## src/rtl/alu8_pkg.sv

```systemverilog
// rtl/alu8_pkg.sv - shared widths, opcode tags, result-stage states and flag struct
package alu8_pkg;

    localparam int ALU_DATA_W = 8;
    localparam int ALU_OP_W   = 3;

    typedef enum logic [ALU_OP_W-1:0] {
        OP_AND  = 3'd0,
        OP_OR   = 3'd1,
        OP_XOR  = 3'd2,
        OP_XNOR = 3'd3,
        OP_ADD  = 3'd4,
        OP_SUB  = 3'd5,
        OP_NOT  = 3'd6,
        OP_PASS = 3'd7
    } alu_op_t;

    typedef enum logic [1:0] {
        EMPTY = 2'd0,
        ONE   = 2'd1,
        FULL  = 2'd2
    } rs_state_t;

    typedef struct packed {
        logic zero;
        logic neg;
        logic parity;
    } alu_flags_t;

endpackage

```

## src/rtl/alu8_result_stage_if.sv

```systemverilog
// rtl/alu8_result_stage_if.sv - input/output handshake bundle of the ALU result stage
interface alu8_result_stage_if
    import alu8_pkg::*;
#(
    parameter int DATA_W = ALU_DATA_W,
    parameter int OP_W   = ALU_OP_W
) ();

    logic              in_valid;
    logic              in_ready;
    logic [DATA_W-1:0] in_result;
    logic [OP_W-1:0]   in_op;
    logic              out_valid;
    logic              out_ready;
    logic [DATA_W-1:0] out_result;
    logic [OP_W-1:0]   out_op;
    logic              out_zero;
    logic              out_neg;
    logic              out_parity;

    // Environment side: upstream producer plus downstream consumer.
    modport master (
        output in_valid, in_result, in_op, out_ready,
        input  in_ready, out_valid, out_result, out_op, out_zero, out_neg, out_parity
    );

    // Result stage side.
    modport slave (
        input  in_valid, in_result, in_op, out_ready,
        output in_ready, out_valid, out_result, out_op, out_zero, out_neg, out_parity
    );

endinterface

```

## src/rtl/alu8_flag_gen.sv

```systemverilog
// rtl/alu8_flag_gen.sv - combinational status flags for an 8-bit result (parity under ALU_PARITY_EN)
module alu8_flag_gen
    import alu8_pkg::*;
(
    input  logic [ALU_DATA_W-1:0] result_i,
    output alu_flags_t            flags_o
);

    // Zero/negative always; parity only when the feature is built in.
    always_comb begin
        flags_o.zero = (result_i == '0);
        flags_o.neg  = result_i[ALU_DATA_W-1];
`ifdef ALU_PARITY_EN
        flags_o.parity = ^result_i;
`else
        flags_o.parity = 1'b0;
`endif
    end

endmodule

```

## src/rtl/alu8_result_stage.sv

```systemverilog
// rtl/alu8_result_stage.sv - registered ALU result stage with 2-entry skid buffer (parity under ALU_PARITY_EN)
module alu8_result_stage
    import alu8_pkg::*;
#(
    parameter int DATA_W = ALU_DATA_W,
    parameter int OP_W   = ALU_OP_W
) (
    input  logic                clk,
    input  logic                rst,
    alu8_result_stage_if.slave  bus,
    output logic [7:0]          result_count
);

    rs_state_t         state_q, state_d;
    logic              in_ready_q;
    logic [DATA_W-1:0] main_result_q;
    logic [OP_W-1:0]   main_op_q;
    logic              zero_q, neg_q;
    logic [DATA_W-1:0] skid_result_q;
    logic [OP_W-1:0]   skid_op_q;
    logic [7:0]        count_q;

    logic              in_hs, out_hs;
    logic              load_main, load_skid, main_from_skid;
    logic [DATA_W-1:0] load_result;
    logic [OP_W-1:0]   load_op;
    alu_flags_t        load_flags;

    assign in_hs  = bus.in_valid && in_ready_q;
    assign out_hs = (state_q != EMPTY) && bus.out_ready;

    // Main is refilled either from the skid (draining FULL) or straight from the input.
    assign load_result = main_from_skid ? skid_result_q : bus.in_result;
    assign load_op     = main_from_skid ? skid_op_q     : bus.in_op;

    alu8_flag_gen u_flag_gen (
        .result_i (load_result),
        .flags_o  (load_flags)
    );

    // Next-state and load controls for the EMPTY/ONE/FULL occupancy machine.
    always_comb begin
        state_d        = state_q;
        load_main      = 1'b0;
        load_skid      = 1'b0;
        main_from_skid = 1'b0;
        unique case (state_q)
            EMPTY: begin
                if (in_hs) begin
                    state_d   = ONE;
                    load_main = 1'b1;
                end
            end
            ONE: begin
                if (in_hs && out_hs) begin
                    load_main = 1'b1;
                end else if (in_hs) begin
                    state_d   = FULL;
                    load_skid = 1'b1;
                end else if (out_hs) begin
                    state_d = EMPTY;
                end
            end
            FULL: begin
                if (out_hs) begin
                    state_d        = ONE;
                    load_main      = 1'b1;
                    main_from_skid = 1'b1;
                end
            end
            default: state_d = EMPTY;
        endcase
    end

    // State, storage entries, registered in_ready and the delivered-result counter.
    always_ff @(posedge clk) begin
        if (rst) begin
            state_q       <= EMPTY;
            in_ready_q    <= 1'b1;
            main_result_q <= '0;
            main_op_q     <= '0;
            zero_q        <= 1'b0;
            neg_q         <= 1'b0;
            skid_result_q <= '0;
            skid_op_q     <= '0;
            count_q       <= 8'd0;
        end else begin
            state_q    <= state_d;
            in_ready_q <= (state_d != FULL);
            if (load_main) begin
                main_result_q <= load_result;
                main_op_q     <= load_op;
                zero_q        <= load_flags.zero;
                neg_q         <= load_flags.neg;
            end
            if (load_skid) begin
                skid_result_q <= bus.in_result;
                skid_op_q     <= bus.in_op;
            end
            if (out_hs) begin
                count_q <= count_q + 8'd1;
            end
        end
    end

`ifdef ALU_PARITY_EN
    logic parity_q;

    // Parity is captured together with the result so it never lags out_result.
    always_ff @(posedge clk) begin
        if (rst) begin
            parity_q <= 1'b0;
        end else if (load_main) begin
            parity_q <= load_flags.parity;
        end
    end

    assign bus.out_parity = parity_q;
`else
    logic unused_parity;
    assign unused_parity  = load_flags.parity;
    assign bus.out_parity = 1'b0;
`endif

    assign bus.in_ready   = in_ready_q;
    assign bus.out_valid  = (state_q != EMPTY);
    assign bus.out_result = main_result_q;
    assign bus.out_op     = main_op_q;
    assign bus.out_zero   = zero_q;
    assign bus.out_neg    = neg_q;
    assign result_count   = count_q;

endmodule

```

## src/flat_wrapper.sv

```systemverilog
// flat-port wrapper written by rule: the top's interface ports become plain ports
module alu8_result_stage_flat import alu8_pkg::*;
#(
    parameter int DATA_W = ALU_DATA_W,
    parameter int OP_W   = ALU_OP_W
)
  (clk, rst, result_count, bus_in_valid, bus_in_result, bus_in_op, bus_out_ready, bus_in_ready, bus_out_valid, bus_out_result, bus_out_op, bus_out_zero, bus_out_neg, bus_out_parity);
  alu8_result_stage_if #(.DATA_W(DATA_W), .OP_W(OP_W)) bus_i ();
  input  logic clk;
  input  logic rst;
  output logic [7:0] result_count;
  input wire logic [$bits(bus_i.in_valid)-1:0] bus_in_valid;
  input wire logic [$bits(bus_i.in_result)-1:0] bus_in_result;
  input wire logic [$bits(bus_i.in_op)-1:0] bus_in_op;
  input wire logic [$bits(bus_i.out_ready)-1:0] bus_out_ready;
  output wire logic [$bits(bus_i.in_ready)-1:0] bus_in_ready;
  output wire logic [$bits(bus_i.out_valid)-1:0] bus_out_valid;
  output wire logic [$bits(bus_i.out_result)-1:0] bus_out_result;
  output wire logic [$bits(bus_i.out_op)-1:0] bus_out_op;
  output wire logic [$bits(bus_i.out_zero)-1:0] bus_out_zero;
  output wire logic [$bits(bus_i.out_neg)-1:0] bus_out_neg;
  output wire logic [$bits(bus_i.out_parity)-1:0] bus_out_parity;
  assign bus_i.in_valid = bus_in_valid;
  assign bus_i.in_result = bus_in_result;
  assign bus_i.in_op = bus_in_op;
  assign bus_i.out_ready = bus_out_ready;
  assign bus_in_ready = bus_i.in_ready;
  assign bus_out_valid = bus_i.out_valid;
  assign bus_out_result = bus_i.out_result;
  assign bus_out_op = bus_i.out_op;
  assign bus_out_zero = bus_i.out_zero;
  assign bus_out_neg = bus_i.out_neg;
  assign bus_out_parity = bus_i.out_parity;
  alu8_result_stage #(.DATA_W(DATA_W), .OP_W(OP_W)) u_core (.clk(clk), .rst(rst), .bus(bus_i), .result_count(result_count));
endmodule
```

## config.mk

```make
export PLATFORM = ihp-sg13g2
export DESIGN_NAME = alu8_result_stage_flat
export DESIGN_NICKNAME = d
export VERILOG_FILES = /design/src/rtl/alu8_pkg.sv /design/src/rtl/alu8_result_stage_if.sv /design/src/rtl/alu8_flag_gen.sv /design/src/rtl/alu8_result_stage.sv /design/src/flat_wrapper.sv
export SDC_FILE = /design/constraint.sdc
export NUM_CORES = 1
export LEC_CHECK = 0
export ABC_AREA = 1
export BUFFER_PORTS_ARGS = -buffer_cell sg13g2_buf_2
export CAP_MARGIN = 20
export CORE_MARGIN = 20
export CORE_UTILIZATION = 55
export DETAILED_ROUTE_END_ITERATION = 12
export GPL_TIMING_DRIVEN = 0
export PLACE_DENSITY = 0.79
export SKIP_LAST_GASP = 1
export SYNTH_ARGS = -nofsm -noshare
export SYNTH_HDL_FRONTEND = slang
export SYNTH_HIERARCHICAL = 1
export SYNTH_SLANG_ARGS = --single-unit
export TNS_END_PERCENT = 20
```

## constraint.sdc

```tcl
create_clock -name clk -period 2.8 [get_ports clk]
set_input_delay 0 -clock clk [delete_from_list [all_inputs] [get_ports clk]]
set_output_delay 0 -clock clk [all_outputs]
set_load 0.05 [all_outputs]
```

==> results of run 1 <==
[layout by cell type, fill, tap and decap left out, types with 2 or more instances in the layout]
cell,count
o21ai_1,32
nor3_1,6
buf_4,12
dlygate4sd3_1,9
a21oi_1,28
dfrbpq_1,35
nor2_1,13
nand2b_1,2
buf_1,12
inv_1,35
nor2_2,10
nor2b_2,2
nor2b_1,2
nand2_2,4
nand2_1,16
inv_4,2
tiehi,35
buf_2,41
nand3_1,3
[flip-flops by register name (all words and copies together) (netlist names)]
register / count
u_core/bus.out_neg: 1
u_core/bus.out_op: 3
u_core/bus.in_ready: 1
u_core/result_count: 8
u_core/bus.out_zero: 1
u_core/skid_op_q: 3
u_core/state_q: 2
u_core/bus.out_result: 8
u_core/skid_result_q: 8
[power by group]
part,total [W],switching [W],internal [W]
sequential,0.000711,0.00000723,0.000703
clock,0.000245,0.000122,0.000123
combinational,0.000124,0.0000830,0.0000408
total,0.00108,0.000212,0.000867
[stage by stage]
step                      utilization [%]  std cells  setup slack [ns]
after detailed placement             69.9        279              1.53
after CTS                            75.6        302              1.51
after global routing                 75.6        302              1.38
after floorplan                         -        234              1.76
after global placement               68.7        270              1.70
final                                75.6        302              1.48
[worst paths after layout]
| kind | start | endpoint | slack, ns | cells after the start |
|---|---|---|---|---|
| max | u_core/state_q[1] | u_core/bus.out_zero | 1.48 | 11 |
| min | bus_in_op[2] | u_core/bus.out_op[2] | 0.007 | 3 |
| max reg2reg | u_core/state_q[1] | u_core/bus.out_zero | 1.48 | 11 |
| min reg2reg | u_core/bus.out_result[0] | u_core/bus.out_result[0] | 0.29 | 2 |
[layer usage]
layer / vias up / GRT usage (%) / wire [um]
Metal1: 829 / - / -
Metal2: 703 / 19.7 / 3520
Metal3: 42 / 9.84 / 2400
Metal4: 0 / 0 / 150
Metal5: - / 0 / 0
[cell type report]
class / count / share of cell area [%]
Buffer: 11 / 2.74
Clock buffer: 9 / 3.23
Clock inverter: 5 / 0.674
Inverter: 32 / 4.58
Multi-Input combinational cell: 120 / 26.5
Sequential cell: 35 / 42.5
Tie cell: 36 / 6.47
Timing Repair Buffer: 54 / 13.3
[worst reg2reg max path, stage delays in order (launching register included)]
cell and delay [ns]:
dfrbpq_1 0.24, inv_4 0.04, nor2_2 0.07, nand2_2 0.10, buf_4 0.11, buf_1 0.16
o21ai_1 0.24, nor2_2 0.06, nand2_1 0.05, nor2_2 0.03, inv_1 0.04, a21oi_1 0.06
[repair_timing]
action                    in CTS  in global routing
hold buffers                   9                  0
hold endpoints to repair      11                  0
gates resized for setup        0                  0
==> impl_metrics.yaml, run 1 <==
global_routing:
  grtUsageTotal_pct: 7.07
  grt_antenna_before_repair: 0
  grt_pass1_vias: 1556
  grt_max_degree: 9
  grt_pass1_wl_um: 9810
  grt_remaining_overflow: 0
clock_tree:
  cts_sinks: 35
  max-clock-path-buffers: 2
  postCtsSetupBuffers: 0
  clockRootBuffer: "buf_4"
  cts_buffers: 9
  cts_tree: "built"
  path_clk_slew_ns: 0.04
  htree_levels: 3
  clk_latency_ns: 0.22
route:
  drt_iter0_markers: 45
  drtAntennaViolNets: 0
  route.detailed.drc: 0
  wl_per_cell_um: 20.1
  wirelength_um: 6070
  avgViaCountPerCell: 5.21
  num_vias: 1574
  first_pass_iters: 4
timing:
  timing.final.crit_share_pct: 47.1
  rsz0062_at_grt: "no"
  whs_ns: 0.00745
  fin_crit_ns: 1.32
  clock_skew_ns: 0.00651
  setup_viol: 0
  fmax_ghz: 0.759
  slew-limit-headroom_pct: 91.2
  drv_fanout: 0
  fin_setup_tns_ns: 0
  slew_violations: 0
  worstMarginPinSlew_ns: 0.220
  hold_viol: 0
setup_path:
  crit_required_ns: 2.90
  path_max_fanout: 8
  path_delay_family: "buffers and inverters"
  crit_path_top_delay_cell: "dfrbpq_1"
  endpoint_kind: "flop"
  cpPeakStageDelay_ns: 0.24
  crit_arrival_ns: 1.41
  crit_chain: "inv_4 -> nor2_2 -> nand2_2 -> buf_4 -> buf_1 -> o21ai_1 -> nor2_2 -> nand2_1 -> nor2_2 -> inv_1 -> a21oi_1"
  cp_num_buf_inv: 4
  cp-start-kind: "flop"
  worstSetupPathType: "flop to flop"
  worst_path_most_repeated_cell: "nor2_2"
power:
  p_total_w: 0.00108
  power_density_nw_per_um2: 267
  leakage_nw: 102
  peakVddDrop_uv: 6790
floorplan:
  initial_core_util_pct: 57.9
  rows: 19
  core_area_um2: 5340
  tapCellCount: 0
  die_w_um: 115
  die_area_um2: 13200
  die_h_um: 115
  ioPinCount: 39
status:
  status: "finished clean"
layout:
  design_area_um2: 4040
  antenna_cells: 0
  register_area_um2: 1710
  final_nets: 314
  area_growth_pct: 30.5
  drive_above_1_share_pct: 23.5
  multi_input_area_um2: 1070
  nFillCells: 256
placement:
  port_buffers: 36
  globalplace.congestion: 0.495
  place_area_um2: 3730
  hpwl_um: 4720
hold_path:
  hp-class: "input port to flop"
synthesis:
  avgSynthCellArea_um2: 15.5
  netlist_instances: 200
  netlist_area_um2: 3100
  yosys_warnings: 5
run:
  cap_violations: 0
(Power assumes the default switching activity.)
==> run 2: changes to the inputs <==
--- a/config.mk
+++ b/config.mk
@@ -9,10 +9,10 @@
 export BUFFER_PORTS_ARGS = -buffer_cell sg13g2_buf_2
 export CAP_MARGIN = 20
 export CORE_MARGIN = 20
-export CORE_UTILIZATION = 55
+export CORE_UTILIZATION = 54
 export DETAILED_ROUTE_END_ITERATION = 12
 export GPL_TIMING_DRIVEN = 0
-export PLACE_DENSITY = 0.79
+export PLACE_DENSITY = 0.77
 export SKIP_LAST_GASP = 1
 export SYNTH_ARGS = -nofsm -noshare
 export SYNTH_HDL_FRONTEND = slang
==> constraint.sdc (replaced) <==
create_clock -name clk -period 1.3 [get_ports clk]
set_input_delay 0 -clock clk [delete_from_list [all_inputs] [get_ports clk]]
set_output_delay 0 -clock clk [all_outputs]
set_load 0.05 [all_outputs]
==> impl_metrics.yaml, run 2 (synthesis gave the netlist of run 1 again) <==
route:
  first_pass_iters: 4
  avgViaCountPerCell: 4.93
  route.detailed.drc: 0
  wl_per_cell_um: 18.6
  drt_iter0_markers: 39
  wirelength_um: 5670
  num_vias: 1505
  drtAntennaViolNets: 0
setup_path:
  path_max_fanout: 8
  crit_required_ns: 1.40
  cp-start-kind: "flop"
  endpoint_kind: "flop"
  crit_arrival_ns: 1.35
  worstSetupPathType: "flop to flop"
layout:
  antenna_cells: 0
  final_nets: 317
  area_growth_pct: 31.9
  register_area_um2: 1710
  multi_input_area_um2: 1070
  final_common_cell: "buf_2"
  drive_above_1_share_pct: 23.9
  final_cell_mix: "buf_2, inv_1, dfrbpq_1, tiehi, o21ai_1"
  fin_util_pct: 75.4
  nFillCells: 252
floorplan:
  initial_core_util_pct: 57.2
  tapCellCount: 0
  die_h_um: 116
  die_area_um2: 13400
  core_area_um2: 5410
  ioPinCount: 39
  rows: 19
  die_w_um: 116
hold_path:
  hp-class: "input port to flop"
timing:
  hold_viol: 0
  rsz0062_at_grt: "yes"
  drv_fanout: 0
  slew_violations: 0
  slew-limit-headroom_pct: 91.7
  setup_viol: 0
  fin_crit_ns: 1.25
  fmax_ghz: 0.801
  clock_skew_ns: 0.00404
  worstMarginPinSlew_ns: 0.208
  timing.final.crit_share_pct: 96.1
clock_tree:
  clk_latency_ns: 0.22
  htree_levels: 3
  cts_sinks: 35
  cts_buffers: 9
  path_clk_slew_ns: 0.04
  max-clock-path-buffers: 2
  clockRootBuffer: "buf_4"
  cts_tree: "built"
global_routing:
  grt_remaining_overflow: 0
  grt_antenna_before_repair: 0
  grtUsageTotal_pct: 6.17
  grt_max_degree: 9
  grt_pass1_vias: 1585
  grt_pass1_wl_um: 9220
placement:
  hpwl_um: 4460
  globalplace.congestion: 0.497
  port_buffers: 36
power:
  p_total_w: 0.00232
  peakVddDrop_uv: 6980
  power_density_nw_per_um2: 567
  leakage_nw: 107
run:
  cap_violations: 0
status:
  status: "finished clean"
run 2: layout make-up:
class,count,area share (%)
Inverter,32,4.53
Clock buffer,9,3.20
Tie cell,36,6.40
Sequential cell,35,42.0
Clock inverter,5,0.667
Timing Repair Buffer,57,14.3
Multi-Input combinational cell,120,26.2
Buffer,11,2.71
run 2: metal layers:
metal / part of all wire (%) / wire length [um] / vias up / GRT usage (%)
Metal1: - / - / 834 / -
Metal2: 56 / 3180 / 655 / 16.4
Metal3: 43 / 2410 / 16 / 9.23
Metal4: 1.3 / 73 / 0 / 0
Metal5: 0 / 0 / - / 0
run 2: timing repair:
item                                    4_1_cts  5_1_grt
hold buffers                                  9        2
setup buffers                                 0        1
hold endpoints to repair                     11        2
endpoints found under the setup margin        0        3
resized for setup                             0        1
run 2: path summary, 6_finish.rpt:
kind / from / to / slack [ns] / cells past startpoint
worst max-delay path: u_core/state_q[1] / u_core/bus.out_zero / 0.05 / 11
worst min-delay path: bus_in_op[1] / u_core/bus.out_op[1] / 0.007 / 3
worst max register to register: u_core/state_q[1] / u_core/bus.out_zero / 0.05 / 11
worst min register to register: u_core/bus.out_result[6] / u_core/bus.out_result[6] / 0.29 / 2
run 2: where the power goes:
part / internal, W / switching, W / total [W]
clock network: 0.000265 / 0.000254 / 0.000519
logic: 0.0000919 / 0.000176 / 0.000268
registers: 0.00152 / 0.0000146 / 0.00153
total: 0.00187 / 0.000444 / 0.00232
run 2: worst max-delay path, cell delays in order, from the launching register on:
cell and delay [ns]:
dfrbpq_1 0.23, inv_4 0.04, nor2_2 0.06, nand2_2 0.09, buf_4 0.11, buf_1 0.14, o21ai_1 0.22, nor2_2 0.07
nand2_1 0.05, nor2_2 0.03, inv_1 0.03, a21oi_1 0.05
run 2: stage by stage:
| step | area [um2] | TNS (ns) | hold slack [ns] | setup WS [ns] | std cells |
|---|---|---|---|---|---|
| 6_report | 4080 | 0 | 0.00724 | 0.0512 | 305 |
| 5_1_grt | 4080 | -0.0473 | 0.0104 | -0.0473 | 305 |
| 4_1_cts | 4040 | 0 | 0.00116 | 0.0422 | 302 |
| 3_5_place_dp | 3730 | 0 | 0.131 | 0.0634 | 279 |
| 3_3_place_gp | 3670 | 0 | 0.196 | 0.225 | 270 |
| 2_1_floorplan | 3340 | 0 | 0.138 | 0.257 | 234 |
